`config.mk`:
```
export PLATFORM = asap7
export DESIGN_NAME = load_store_unit
export DESIGN_NICKNAME = d
export VERILOG_FILES = /design/src/rtl/lsu_pkg.sv /design/src/rtl/lsu_align.sv /design/src/rtl/load_store_unit.sv
export SDC_FILE = /design/constraint.sdc
export NUM_CORES = 1
export LEC_CHECK = 0
export BUFFER_PORTS_ARGS = -buffer_cell BUFx2_ASAP7_75t_R
export CAP_MARGIN = 20
export CORE_MARGIN = 0.5
export CORE_UTILIZATION = 35
export CORNER = BC
export DETAILED_ROUTE_END_ITERATION = 8
export PLACE_DENSITY = 0.66
export SYNTH_ARGS = -nofsm -noshare
export SYNTH_HDL_FRONTEND = slang
export SYNTH_SLANG_ARGS = --single-unit
```
`constraint.sdc`:
```
# times in ps, capacitances in fF
create_clock -name clk -period 370 [get_ports clk]
set_input_delay 37 -clock clk [delete_from_list [all_inputs] [get_ports clk]]
set_output_delay 37 -clock clk [all_outputs]
set_load 0.5 [all_outputs]
```
`src/rtl/lsu_pkg.sv`:
```
// Shared definitions for the load/store unit: RV32I width codes, FSM states
// and the access legality check.
`timescale 1ns/1ps
package lsu_pkg;

  localparam logic [2:0] F3_B  = 3'b000;
  localparam logic [2:0] F3_H  = 3'b001;
  localparam logic [2:0] F3_W  = 3'b010;
  localparam logic [2:0] F3_BU = 3'b100;
  localparam logic [2:0] F3_HU = 3'b101;

  typedef enum logic [1:0] {
    ST_IDLE = 2'd0,
    ST_RD   = 2'd1,
    ST_WR   = 2'd2,
    ST_RESP = 2'd3
  } lsu_state_t;

  // True when the width code is illegal for the access kind or the address is misaligned.
  function automatic logic access_fault(input logic is_store, input logic [2:0] f3,
                                        input logic [1:0] off);
    logic legal;
    logic misaligned;
    case (f3)
      F3_B, F3_H, F3_W: legal = 1'b1;
      F3_BU, F3_HU:     legal = !is_store;
      default:          legal = 1'b0;
    endcase
    misaligned = ((f3 == F3_H || f3 == F3_HU) && off[0]) || (f3 == F3_W && off != 2'b00);
    return !legal || misaligned;
  endfunction

endpackage

```
`src/rtl/lsu_align.sv`:
```
// Combinational byte-lane logic: load extraction/extension and store merging
// for little-endian sub-word accesses.
`timescale 1ns/1ps
module lsu_align
  import lsu_pkg::*;
(
  input  logic [31:0] load_word,
  input  logic [31:0] old_word,
  input  logic [31:0] wdata,
  input  logic [1:0]  offset,
  input  logic [2:0]  funct3,
  output logic [31:0] load_data,
  output logic [31:0] store_word
);

  logic [7:0]  byte_sel;
  logic [15:0] half_sel;

  always_comb begin
    case (offset)
      2'd0:    byte_sel = load_word[7:0];
      2'd1:    byte_sel = load_word[15:8];
      2'd2:    byte_sel = load_word[23:16];
      default: byte_sel = load_word[31:24];
    endcase
    half_sel = offset[1] ? load_word[31:16] : load_word[15:0];
    case (funct3)
      F3_B:    load_data = {{24{byte_sel[7]}}, byte_sel};
      F3_H:    load_data = {{16{half_sel[15]}}, half_sel};
      F3_BU:   load_data = {24'b0, byte_sel};
      F3_HU:   load_data = {16'b0, half_sel};
      default: load_data = load_word;
    endcase
  end

  // Word stores ignore old_word, so a stale merge register is harmless for SW.
  always_comb begin
    store_word = old_word;
    case (funct3)
      F3_B: begin
        case (offset)
          2'd0:    store_word[7:0]   = wdata[7:0];
          2'd1:    store_word[15:8]  = wdata[7:0];
          2'd2:    store_word[23:16] = wdata[7:0];
          default: store_word[31:24] = wdata[7:0];
        endcase
      end
      F3_H: begin
        if (offset[1]) store_word[31:16] = wdata[15:0];
        else           store_word[15:0]  = wdata[15:0];
      end
      default: store_word = wdata;
    endcase
  end

endmodule

```
`src/rtl/load_store_unit.sv`:
```
// Sub-word load/store engine between execute and a word-only data memory;
// byte/half stores are done as read-modify-write.
`timescale 1ns/1ps
module load_store_unit
  import lsu_pkg::*;
(
  input  logic        clk,
  input  logic        rst,
  input  logic        req,
  input  logic        is_store,
  input  logic [2:0]  funct3,
  input  logic [31:0] addr,
  input  logic [31:0] wdata,
  output logic        busy,
  output logic        done,
  output logic        fault,
  output logic [31:0] rdata,
  output logic [31:0] mem_addr,
  output logic        mem_MemRead,
  output logic        mem_MemWrite,
  output logic [31:0] mem_write_data,
  input  logic [31:0] mem_read_data
);

  lsu_state_t  state;
  logic [31:0] addr_q;
  logic [31:0] wdata_q;
  logic [31:0] merge_q;
  logic [2:0]  funct3_q;
  logic        is_store_q;
  logic        fault_q;
  logic        req_fault;
  logic [31:0] load_data;
  logic [31:0] store_word;

  assign req_fault = access_fault(is_store, funct3, addr[1:0]);

  lsu_align u_align (
    .load_word  (mem_read_data),
    .old_word   (merge_q),
    .wdata      (wdata_q),
    .offset     (addr_q[1:0]),
    .funct3     (funct3_q),
    .load_data  (load_data),
    .store_word (store_word)
  );

  always_ff @(posedge clk) begin
    if (rst) begin
      state      <= ST_IDLE;
      addr_q     <= '0;
      wdata_q    <= '0;
      merge_q    <= '0;
      funct3_q   <= '0;
      is_store_q <= 1'b0;
      fault_q    <= 1'b0;
      rdata      <= '0;
    end else begin
      case (state)
        ST_IDLE: begin
          if (req) begin
            addr_q     <= addr;
            wdata_q    <= wdata;
            funct3_q   <= funct3;
            is_store_q <= is_store;
            fault_q    <= req_fault;
            if (req_fault) begin
              rdata <= '0;
              state <= ST_RESP;
            end else if (is_store && funct3 == F3_W) begin
              state <= ST_WR;
            end else begin
              state <= ST_RD;
            end
          end
        end
        ST_RD: begin
          if (is_store_q) begin
            merge_q <= mem_read_data;
            state   <= ST_WR;
          end else begin
            rdata <= load_data;
            state <= ST_RESP;
          end
        end
        ST_WR: begin
          rdata <= '0;
          state <= ST_RESP;
        end
        ST_RESP: state <= ST_IDLE;
        default: state <= ST_IDLE;
      endcase
    end
  end

  // Memory controls come from registered state only; rst gates the write so a
  // reset landing in WR never commits.
  assign busy           = (state != ST_IDLE);
  assign done           = (state == ST_RESP);
  assign fault          = done & fault_q;
  assign mem_MemRead    = (state == ST_RD);
  assign mem_MemWrite   = (state == ST_WR) & !rst;
  assign mem_addr       = (state == ST_RD || state == ST_WR) ? {addr_q[31:2], 2'b00} : 32'h0;
  assign mem_write_data = (state == ST_WR) ? store_word : 32'h0;

endmodule

```
==> results of run 1 <==
Yosys cell counts:
| cell | count | area [um2] |
|---|---|---|
| AND2x2 | 4 | 0.350 |
| AND3x1 | 4 | 0.350 |
| AO21x1 | 21 | 1.84 |
| AO22x1 | 8 | 1.05 |
| AO31x2 | 7 | 1.63 |
| AO32x1 | 12 | 1.40 |
| AOI211x1 | 8 | 1.40 |
| AOI22x1 | 1 | 0.146 |
| BUFx12f | 1 | 0.262 |
| BUFx2 | 54 | 3.94 |
| BUFx3 | 8 | 0.700 |
| BUFx4f | 4 | 0.467 |
| BUFx6f | 5 | 0.729 |
| DFFHQNx1 | 135 | 39.4 |
| INVx1 | 73 | 3.19 |
| INVx2 | 3 | 0.175 |
| NAND2x1 | 125 | 10.9 |
| NAND2x2 | 2 | 0.292 |
| NOR2x1 | 43 | 3.76 |
| OA211x2 | 143 | 16.7 |
| OA21x2 | 46 | 4.69 |
| OA222x2 | 6 | 1.05 |
| OA22x2 | 1 | 0.146 |
| OA31x2 | 1 | 0.219 |
| OAI21x1 | 8 | 0.933 |
| OAI22x1 | 26 | 3.79 |
| OR2x2 | 19 | 1.66 |
| OR3x1 | 15 | 1.31 |
| OR3x2 | 1 | 0.102 |
| OR4x1 | 1 | 0.102 |
| TIELOx1 | 1 | 0.0437 |
cell type report:
type	instances	area [um2]
Fill cell	1422	159
Multi-Input combinational cell	502	53.9
Sequential cell	135	39.4
Timing Repair Buffer	321	23.7
Clock buffer	23	5.42
Tap cell	126	3.67
Inverter	76	3.38
Clock inverter	9	1.63
Tie cell	2	0.0875
power by group:
part	leakage (nW)	total [W]	switching, W	internal, W
sequential	22.0	0.000691	0.0000542	0.000637
clock	6.14	0.000712	0.000270	0.000442
combinational	51.6	0.000500	0.000249	0.000251
cells in the final DEF (no fill, tap or decap), drive strengths merged:
| cell | Yosys | routed |
|---|---|---|
| OA222 | 6 | 6 |
| AOI211 | 8 | 8 |
| OA22 | 1 | 1 |
| AOI22 | 1 | 1 |
| BUF | 72 | 344 |
| OA21 | 46 | 46 |
| DFFHQN | 135 | 135 |
| NOR2 | 43 | 43 |
| NAND2 | 127 | 127 |
| AND2 | 4 | 4 |
| INV | 76 | 82 |
| AO31 | 7 | 7 |
| OA211 | 143 | 143 |
| OR3 | 16 | 16 |
| AO32 | 12 | 12 |
| CKINVDC | 0 | 3 |
| TIELO | 1 | 2 |
| AO21 | 21 | 21 |
| AO22 | 8 | 8 |
| AND3 | 4 | 4 |
| OAI21 | 8 | 8 |
| OA31 | 1 | 1 |
| OR4 | 1 | 1 |
| OR2 | 19 | 19 |
| OAI22 | 26 | 26 |
worst max-delay path: stages (launching register included):
cell	delay, ps
DFFHQNx1	64
INVx1	45
NAND2x1	63
NAND2x1	10
OA211x2	28
OA21x2	18
BUFx2	13
metrics by stage:
stage	setup WS [ps]	util [%]
4_1_cts	31.1	44.9
3_5_place_dp	97.2	40.0
5_1_grt	14.9	45.2
3_3_place_gp	101	40.0
2_1_floorplan	162	-
6_report	26.2	45.2
cell families after synthesis:
logic type | share of synthesized area (%)
AOI/OAI and AO/OA | 34.1
buffers and inverters | 9.21
DFF | 38.3
other | 0.0426
and+or+nand+nor | 18.4
registers in the layout, summed over array words and instances, names as in the netlist:
name / flops
addr_q: 32
merge_q: 32
rdata: 32
wdata_q: 32
funct3_q: 3
state: 2
fault_q: 1
is_store_q: 1
layer usage:
metal / global-route usage [%] / wire [um]
M2: 23.2 / 1050
M3: 19.2 / 1270
M4: 3.29 / 268
M5: 2.26 / 70
M6: 0 / 0
M7: 0 / 0
worst min path at each step:
stage / start / to / slack [ps] / cells after the start
2_1_floorplan: rdata[16] / rdata[16] / 34 / 1
3_3_place_gp: rdata[23] / rdata[23] / 35 / 1
3_5_place_dp: rdata[20] / rdata[20] / 36 / 1
4_1_cts: addr[15] / addr_q[15] / 2 / 3
5_1_grt: addr[14] / addr_q[14] / 0.6 / 3
6_report: addr[24] / addr_q[24] / 4 / 3
timing repair:
item / in CTS / in global routing
endpoints found under the hold margin: 100 / 10
setup buffers: 0 / 0
hold buffers: 100 / 10
==> impl_results.md, run 1 <==
- Sum Neg Setup Slack: 0 ps
- Fin. max-slew vios: 0
- Pre-antenna DRT Iters: 3
- Count of cell types in the netlist: 31
- RSZ-0062 raised after global routing: no
- Placed Instances: ~1,100
- YS warnings: 1
- Clk buf depth: 2
- Worst hold path class: input port to flop
- Final instance area: 131 um2
- Floorplan core area: 290 um2
- Fin crit period: 344 ps
- Root Driver: BUFx4
- Sequential share of the synthesized area: approximately two fifths
- Die ar.: 329 um2
- Routed len/inst: 2.23 um
- DR iter-0 viols: 214
- Slew headroom: around half
- Dpl hpwl: 1960 um
- CP required: 333 ps
- Syn_area_per_cell: around 0.13 um2
- DP Area: around 120 um2
- Setup crit start: addr_q[0]
- Seq cells post-synth: between 100 and 150
- Critical Path AT: ~310 ps
- N_diodes: 0
- Routed wire length: roughly 2700 um
- GRT Residual Overflow: 0
- Htree depth: 4
- R2R Path Start: state[0]
- Pwr/cell area: between 10,000 and 15,000 nW/um2
- First-pass GRT wire length: roughly 4000 um
- R2R depth: 6
- I/O pins: 204
- Share of layout cells above drive strength 1: approximately 55%
- Post-Layout Cell Count: around 1,200
- Total Power: around 0.0019 W
- Worst-margin pin slew: 157 ps
- Routed vias: ~8,500
- Mapped Area: roughly 100 um2
- Critical path class: flop to output port
- Max Freq: around 2900 MHz
- Residual DRC count: 0
- Initial core utilization: between 30% and 40%
- GPL Wtd Cong: around 0.6
- Mapped Cells: 786
- TritonCTS clock tree: built
- VDD IR max: 0.00518 V
- Critical path endpoint: mem_write_data[15]
- Leak: about 80 nW
- Area Overhead vs Synth: 27.7%
- Reg2reg end: addr_q[31]
- WHS: around 3.7 ps
- Clock-pin transition on the worst setup and hold timing paths: about 13 ps
- Nets: 1,158
- # resized after CTS: 0
- Vias in the first global route: about 8,000
- Largest net degree at the start of global routing: 65
- Final setup violation count: 0
- Max-cap violations: 0
- Die width: about 18 um
- Fin Clk Skew: 5.33 ps
- GRT Util Overall: roughly a tenth
- Port Buf Inserts: roughly 200
- Crit start category: flop
- Register-to-register setup slack: around 100 ps
- Endpoint class of the critical path: output port
- Final Hold Fails: 0
- DR vias/cell: slightly above 7
- Post-route clock period utilization: between 90% and 100%
- CTS Buf Count: 17
- Clk sinks: ~140
- CP max FO: 14
- Antenna Nets Post-Route: 0
- Status: finished clean
- Die Ht: between 15 and 20 um
- Site Rows: 63
- Clock Latency Late Sink: 64 ps
Power figures use the tool's default switching activity.
==> inputs of run 2 (changes only) <==
--- a/config.mk
+++ b/config.mk
@@ -5,11 +5,12 @@
 export SDC_FILE = /design/constraint.sdc
 export NUM_CORES = 1
 export LEC_CHECK = 0
-export BUFFER_PORTS_ARGS = -buffer_cell BUFx2_ASAP7_75t_R
+export BUFFER_PORTS_ARGS = -buffer_cell BUFx4_ASAP7_75t_R
 export CAP_MARGIN = 20
 export CORE_MARGIN = 0.5
 export CORE_UTILIZATION = 35
 export CORNER = BC
+export CTS_CLUSTER_DIAMETER = 25
 export DETAILED_ROUTE_END_ITERATION = 8
 export PLACE_DENSITY = 0.66
 export SYNTH_ARGS = -nofsm -noshare
==> run 2 against run 1 <==
Compared with the run above:
- critical path type unchanged
- combinational power increased by 6.0%
- clock power decreased by 8.8%
- global-route usage increased by 0.14 points
- critical path depth unchanged
- clock skew decreased by 1.6 ps
- sequential cell count unchanged
- largest cell class unchanged
- cell count decreased by 2.2%
- final area increased by 2.7%
- core utilization increased by 1.2 points
==> impl_results.md, run 2 (same netlist as run 1, synthesis figures left out) <==
- P_int: 0.00130 W (-2.4%)
- Final Hold Fails: 0 (unchanged)
- Max Freq: 2850 MHz (-2.1%)
- Most frequent cells in the layout: BUFx4, OA211x2, DFFHQNx1, NAND2x1, BUFx2
- VDD IR max: 0.00424 V (-18%)
- Critical Path AT: 314 ps (+7 ps)
- # Post-CTS Setup Buffers: 0 (unchanged)
- Worst hold path class: input port to flop
- Nets: 1,132 (-2.2%)
- Endpoint class of the critical path: output port
- Vias in the first global route: 7,722 (-0.71%)
- Hold Crit Endpoint: merge_q[0]
- Post-route clock period utilization: 94.9% (+2.0 points)
- CP required: 333 ps (about the same)
- Dpl hpwl: 2000 um (+2.1%)
- WHS Path Cells: 2 (-1)
- Min-Delay Startpoint: mem_read_data[0]
- Clk sinks: 135 (unchanged)
- Comb pwr share: 28.3% (+2.0 points)
- Initial core utilization: 35.4% (unchanged)
- Routed wire length: 2720 um (+2.0%)
- GRT Util Overall: 9.96% (+0.14 points)
- Die Ht: 18.1 um (unchanged)
- Die ar.: 329 um2 (unchanged)
- Clk buf depth: 2 (unchanged)
- Fin. max-slew vios: 0 (unchanged)
- Routed vias: 8,469 (-0.38%)
- Htree depth: 4 (unchanged)
- GRT Residual Overflow: 0 (unchanged)
- Pre-antenna DRT Iters: 4 (+1)
- Fin crit period: 351 ps (+7.43 ps)
- Switch share: 30.7% (+0.53 points)
- Floorplan core area: 290 um2 (unchanged)
- Clock Latency Late Sink: 62 ps (-2 ps)
- Root Driver: BUFx4
- Final setup violation count: 0 (unchanged)
- Worst-margin pin slew: 148 ps (-8.64 ps)
- Critical path class: flop to output port
- Hold-fix buffer count after cts: 68 (-32%)
- Max-cap violations: 0 (unchanged)
- GPL Wtd Cong: 0.579 (-0.63%)
- Reg2reg end: rdata[27]
- TritonCTS clock tree: built
- Register-to-register setup slack: 105 ps (+4 ps)
- Net switching power: 0.000573 W (about the same)
- Slew headroom: 53.6% (+2.7 points)
- Commonest non-fill, non-tap cell in the layout: BUFx4
- DR vias/cell: 7.25 (+1.8%)
- RSZ-0062 raised after global routing: no
- Clock power share: 34.7% (-2.7 points)
- Final instance area: 135 um2 (+2.7%)
- Status: finished clean
- Fin Clk Skew: 3.76 ps (-1.58 ps)
- Site Rows: 63 (unchanged)
- R2R depth: 5 (-1)
- Crit start category: flop
- Leak: 84.6 nW (+6.1%)
- # resized after CTS: 0 (unchanged)
- R2R Path Start: addr_q[0]
- Clock-pin transition on the worst setup and hold timing paths: 12 ps (about the same)
- Residual DRC count: 0 (unchanged)
- Pwr/cell area: 13,900 nW/um2 (-4.2%)
- Routed len/inst: 2.33 um (+4.3%)
- Share of layout cells above drive strength 1: 53.9% (-1.1 points)
- CTS Buf Count: 17 (unchanged)
- Area Overhead vs Synth: 31.1%
- CP max FO: 14 (unchanged)
- First-pass GRT wire length: 4050 um (+0.80%)
- Sum Neg Setup Slack: 0 ps (unchanged)
- DR iter-0 viols: 238 (+11%)
- N_diodes: 0 (unchanged)
- Largest net degree at the start of global routing: 65 (unchanged)
- Die width: 18.1 um (unchanged)
- DP Area: 122 um2 (+5.1%)
- I/O pins: 204 (unchanged)
- Port Buf Inserts: 201 (unchanged)
- Sequential share of power: 37.0% (+0.7 points)
- Antenna Nets Post-Route: 0 (unchanged)
[run 2: power groups by stage]
stage               logic, W  clock network (W)  registers [W]
global route        0.000552           0.000672       0.000694
detailed placement  0.000509                  0       0.000709
finish              0.000530           0.000649       0.000692
CTS                 0.000526           0.000654       0.000692
global placement    0.000506                  0       0.000710
floorplan           0.000404                  0       0.000695
[run 2: routing by layer]
layer / GRT usage (%) / wire length (um) / share of wire, %
M7: 0 / 0 / 0
M6: 0 / 0 / 0
M5: 2.41 / 88 / 3.2
M4: 3.79 / 261 / 9.6
M3: 19.7 / 1300 / 48
M2: 22.9 / 1070 / 39
[run 2: worst max path at each step]
stage	from	end	depth (start not counted)
floorplan	funct3_q[0]	mem_write_data[7]	9
global placement	addr_q[0]	mem_write_data[9]	6
detailed placement	addr_q[0]	mem_write_data[13]	6
CTS	addr_q[0]	mem_write_data[13]	6
global route	addr_q[0]	mem_write_data[11]	6
finish	addr_q[0]	mem_write_data[12]	6
[run 2: through the flow]
step | utilization, % | power (W) | cells | hold WS, ps | setup slack (ps)
6_report | 46.4 | 0.00187 | 1168 | 2.36 | 18.7
5_1_grt | 46.4 | 0.00192 | 1168 | 0.0549 | 11.4
4_1_cts | 46.0 | 0.00187 | 1153 | 0.0483 | 23.1
3_5_place_dp | 42.0 | 0.00122 | 1053 | 35.5 | 90.2
3_3_place_gp | 42.0 | 0.00122 | 1053 | 35.4 | 95.4
2_1_floorplan | - | 0.00110 | 787 | 34.3 | 162
[run 2: critical path, stage by stage, from the launching register on]
cell      delay (ps)
DFFHQNx1          65
INVx1             46
NAND2x1           64
NAND2x1           10
OA211x2           28
OA21x2            18
BUFx4             18
[run 2: layout make-up]
type / count / area [um2]
repair buffers: 295 / 27.6
multi-input cells: 502 / 53.9
well taps: 126 / 3.67
clock buffers: 22 / 4.67
fillers: 1439 / 156
flip-flops and latches: 135 / 39.4
tie cells: 2 / 0.0875
clock inverters: 10 / 1.95
inverters: 76 / 3.38
==> inputs of run 3 (changes only) <==
--- a/config.mk
+++ b/config.mk
@@ -12,7 +12,9 @@
 export CORNER = BC
 export CTS_CLUSTER_DIAMETER = 25
 export DETAILED_ROUTE_END_ITERATION = 8
-export PLACE_DENSITY = 0.66
+export PLACE_DENSITY = 0.65
 export SYNTH_ARGS = -nofsm -noshare
 export SYNTH_HDL_FRONTEND = slang
+export SYNTH_HIERARCHICAL = 1
+export SYNTH_MINIMUM_KEEP_SIZE = 0
 export SYNTH_SLANG_ARGS = --single-unit
==> run 3 against run 2 <==
Compared with the run above:
- sequential cell count unchanged
- worst setup slack improved by 8.6 ps
- combinational power increased by 11%
- critical path depth increased by 1
- count of clock-buffer cells in the layout increased by 3
- first-iteration DRC count increased by 26%
- global-route usage increased by 0.069 points
- clock power increased by 9.4%
==> impl_results.md, run 3 <==
- Reg2reg end: rdata[0]
- CP most frequent cell: INVx1
- Root Driver: BUFx4
- Switch share: 30.1% (-0.55 points)
- Crit start category: flop
- Mapped Cells: 911 (+16%)
- Port Buf Inserts: 201 (unchanged)
- Die width: 18.9 um (+4.0%)
- R2R depth: 4 (-1)
- GRT Residual Overflow: 0 (unchanged)
- Synth Flop Type: DFFHQNx1
- Leak: 91.7 nW (+8.5%)
- Clock-pin transition on the worst setup and hold timing paths: 13 ps (about the same)
- Top Family by Delay on Critical Path: buffers and inverters
- TritonCTS clock tree: built
- Sequential share of power: 34.6% (-2.4 points)
- Htree depth: 4 (unchanged)
- Clk sinks: 135 (unchanged)
- Routed len/inst: 2.33 um (-0.12%)
- Crit-path cells: INVx1 -> INVx1 -> NAND2x1 -> AO21x1 -> AO222x2 -> AND3x1 -> BUFx4
- CTS Buf Count: 17 (unchanged)
- Fin crit period: 343 ps (-8.55 ps)
- Area Overhead vs Synth: 26.7%
- DR iter-0 viols: 299 (+26%)
- DR vias/cell: 7.43 (+2.5%)
- Worst hold path class: input port to flop
- Commonest non-fill, non-tap cell in the layout: BUFx4
- Clk buf depth: 2 (unchanged)
- Routed wire length: 2980 um (+9.6%)
- Vias in the first global route: 8,936 (+16%)
- Post-Layout Cell Count: 1,282 (+9.8%)
- Site Rows: 65 (+3.2%)
- R2R Path Start: state[0]
- Detail Route M4 WL: 332 um (+27%)
- WHS: 2.11 ps (-0.249 ps)
- Critical Path AT: 306 ps (-9 ps)
- Slew headroom: 48.1% (-5.5 points)
- I/O pins: 204 (unchanged)
- CP required: 333 ps (about the same)
- CP max stage cell: INVx1
- Largest area contributor in the netlist: DFFHQNx1
- Most frequent cells in the layout: BUFx4, DFFHQNx1, INVx1, NAND2x1, OA211x2
- Seq cells post-synth: 135 (unchanged)
- RSZ-0062 raised after global routing: no
- Routed vias: 9,526 (+12%)
- Synth top area share: 35.3% (-3.0 points)
- Sum Neg Setup Slack: 0 ps (unchanged)
- Largest cells by area after synthesis: DFFHQNx1, OA211x2, NAND2x1, NOR2x1, AND3x1
- Min-Delay Startpoint: mem_read_data[11]
- Mapped Area: 112 um2 (+8.6%)
- Residual DRC count: 0 (unchanged)
- Syn_area_per_cell: 0.122 um2 (-6.3%)
- Max Freq: 2920 MHz (+2.5%)
- Crit path depth: 7 (+1)
- Max-cap violations: 0 (unchanged)
- WHS Path Cells: 2 (unchanged)
- Net switching power: 0.000597 W (+4.1%)
- Worst-margin pin slew: 166 ps (+17.6 ps)
- Most common cell in the netlist: DFFHQNx1
- YS warnings: 33 (+32)
- First-pass GRT wire length: 4590 um (+14%)
- Post-route clock period utilization: 92.6% (-2.3 points)
- Fin Clk Skew: 3.16 ps (-0.596 ps)
- Count of cell types in the netlist: 33 (+6.5%)
- CP bufs+invs: 3 (+1)
- Pwr/cell area: 14,000 nW/um2 (+1.0%)
- Synth cell count leaders: DFFHQNx1, INVx1, NAND2x1, OA211x2, NOR2x1
- Worst path max stage delay: 55 ps (-10 ps)
- Share of layout cells above drive strength 1: 46.0% (-7.9 points)
- Routed wl M3: 1390 um (+6.8%)
- Critical path class: flop to output port
- Initial core utilization: 35.8% (+0.39 points)
- Largest net degree at the start of global routing: 71 (+9.2%)
- P_int: 0.00139 W (+6.9%)
- Final Hold Fails: 0 (unchanged)
- Final setup violation count: 0 (unchanged)
- GRT Util Overall: 10.0% (+0.069 points)
- # Post-CTS Setup Buffers: 0 (unchanged)
- Nets: 1,242 (+9.7%)
- GPL Wtd Cong: 0.586 (+1.1%)
- Antenna Nets Post-Route: 0 (unchanged)
- Comb pwr share: 29.6% (+1.3 points)
- Dpl hpwl: 2130 um (+6.3%)
- Clock power share: 35.8% (+1.1 points)
- Clock Latency Late Sink: 62 ps (about the same)
- Endpoint class of the critical path: output port
- N_diodes: 0 (unchanged)
- Hold Crit Endpoint: merge_q[11]
- Wl on M2: 1160 um (+8.5%)
- Die Ht: 18.9 um (+4.0%)
- VDD IR max: 0.00388 V (-8.4%)
- Floorplan core area: 312 um2 (+7.4%)
- Fin. max-slew vios: 0 (unchanged)
- Ys async rst share: 0% (unchanged)
- Sequential share of the synthesized area: 35.3% (-3.0 points)
- Status: finished clean
- Pre-antenna DRT Iters: 4 (unchanged)
- Die ar.: 355 um2 (+8.1%)
- Placed Instances: 1,172 (+11%)
- Register-to-register setup slack: 85 ps (-19 ps)
- Final Util: 45.3% (-1.1 points)
- CP max FO: 25 (+11)
==> run 3: metal layers <==
layer	vias to the layer above	GRT usage, %	part of all wire, %
M7	-	0	0
M6	0	0	0
M3	679	18.9	47
M2	5051	23.6	39
M4	138	4.03	11
M5	0	2.58	3.3
M1	3658	-	-
==> run 3: logic make-up after synthesis <==
group	after synthesis	synth area share, %
AND/OR/NAND/NOR	309	25.2
flip-flops	135	35.3
AO/OA/AOI/OAI	266	27.4
buffers and inverters	199	11.9
XOR/XNOR	1	0.144
other	1	0.0392
==> run 3: repair_timing <==
| item | CTS | global route |
|---|---|---|
| hold buffers | 71 | 7 |
| hold endpoints to repair | 71 | 7 |
| gates resized for setup | 0 | 0 |
==> run 3: through the flow <==
stage	power, W	worst slack, ps	cell area, um2
final	0.00198	27.3	141
after global routing	0.00203	14.5	141
after global placement	0.00127	95.2	129
after floorplan	0.00117	149	112
after CTS	0.00198	28.5	141
after detailed placement	0.00127	89.9	129
==> run 3: layout make-up <==
class	count	area [um2]
clock inverters	7	0.758
flip-flops and latches	135	39.4
fillers	1665	170
repair buffers	296	27.9
well taps	130	3.79
clock buffers	25	5.66
inverters	111	4.88
tie cells	2	0.0875
multi-input cells	576	58.9
==> run 3: worst reg2reg max path, delay by kind of cell (launching register included) <==
| kind | cells | stage delay [ps] |
|---|---|---|
| AO/OA/AOI/OAI | 3 | 180 |
| AND/OR/NAND/NOR | 1 | 33 |
| flip-flops | 1 | 68 |
==> run 3: power by group through the flow <==
stage | sequential, W | combinational (W) | clock, W
floorplan | 0.000695 | 0.000471 | 0
global placement | 0.000703 | 0.000563 | 0
detailed placement | 0.000703 | 0.000565 | 0
CTS | 0.000687 | 0.000583 | 0.000713
global route | 0.000689 | 0.000612 | 0.000730
finish | 0.000686 | 0.000587 | 0.000710
==> run 3: worst max-delay path by stage <==
stage / startpoint / end / slack, ps
2_1_floorplan: funct3_q[1] / mem_write_data[28] / 149
3_3_place_gp: state[0] / rdata[6] / 95
3_5_place_dp: state[0] / rdata[6] / 90
4_1_cts: addr_q[1] / mem_write_data[17] / 28
5_1_grt: addr_q[1] / mem_write_data[12] / 15
6_report: addr_q[1] / mem_write_data[10] / 27
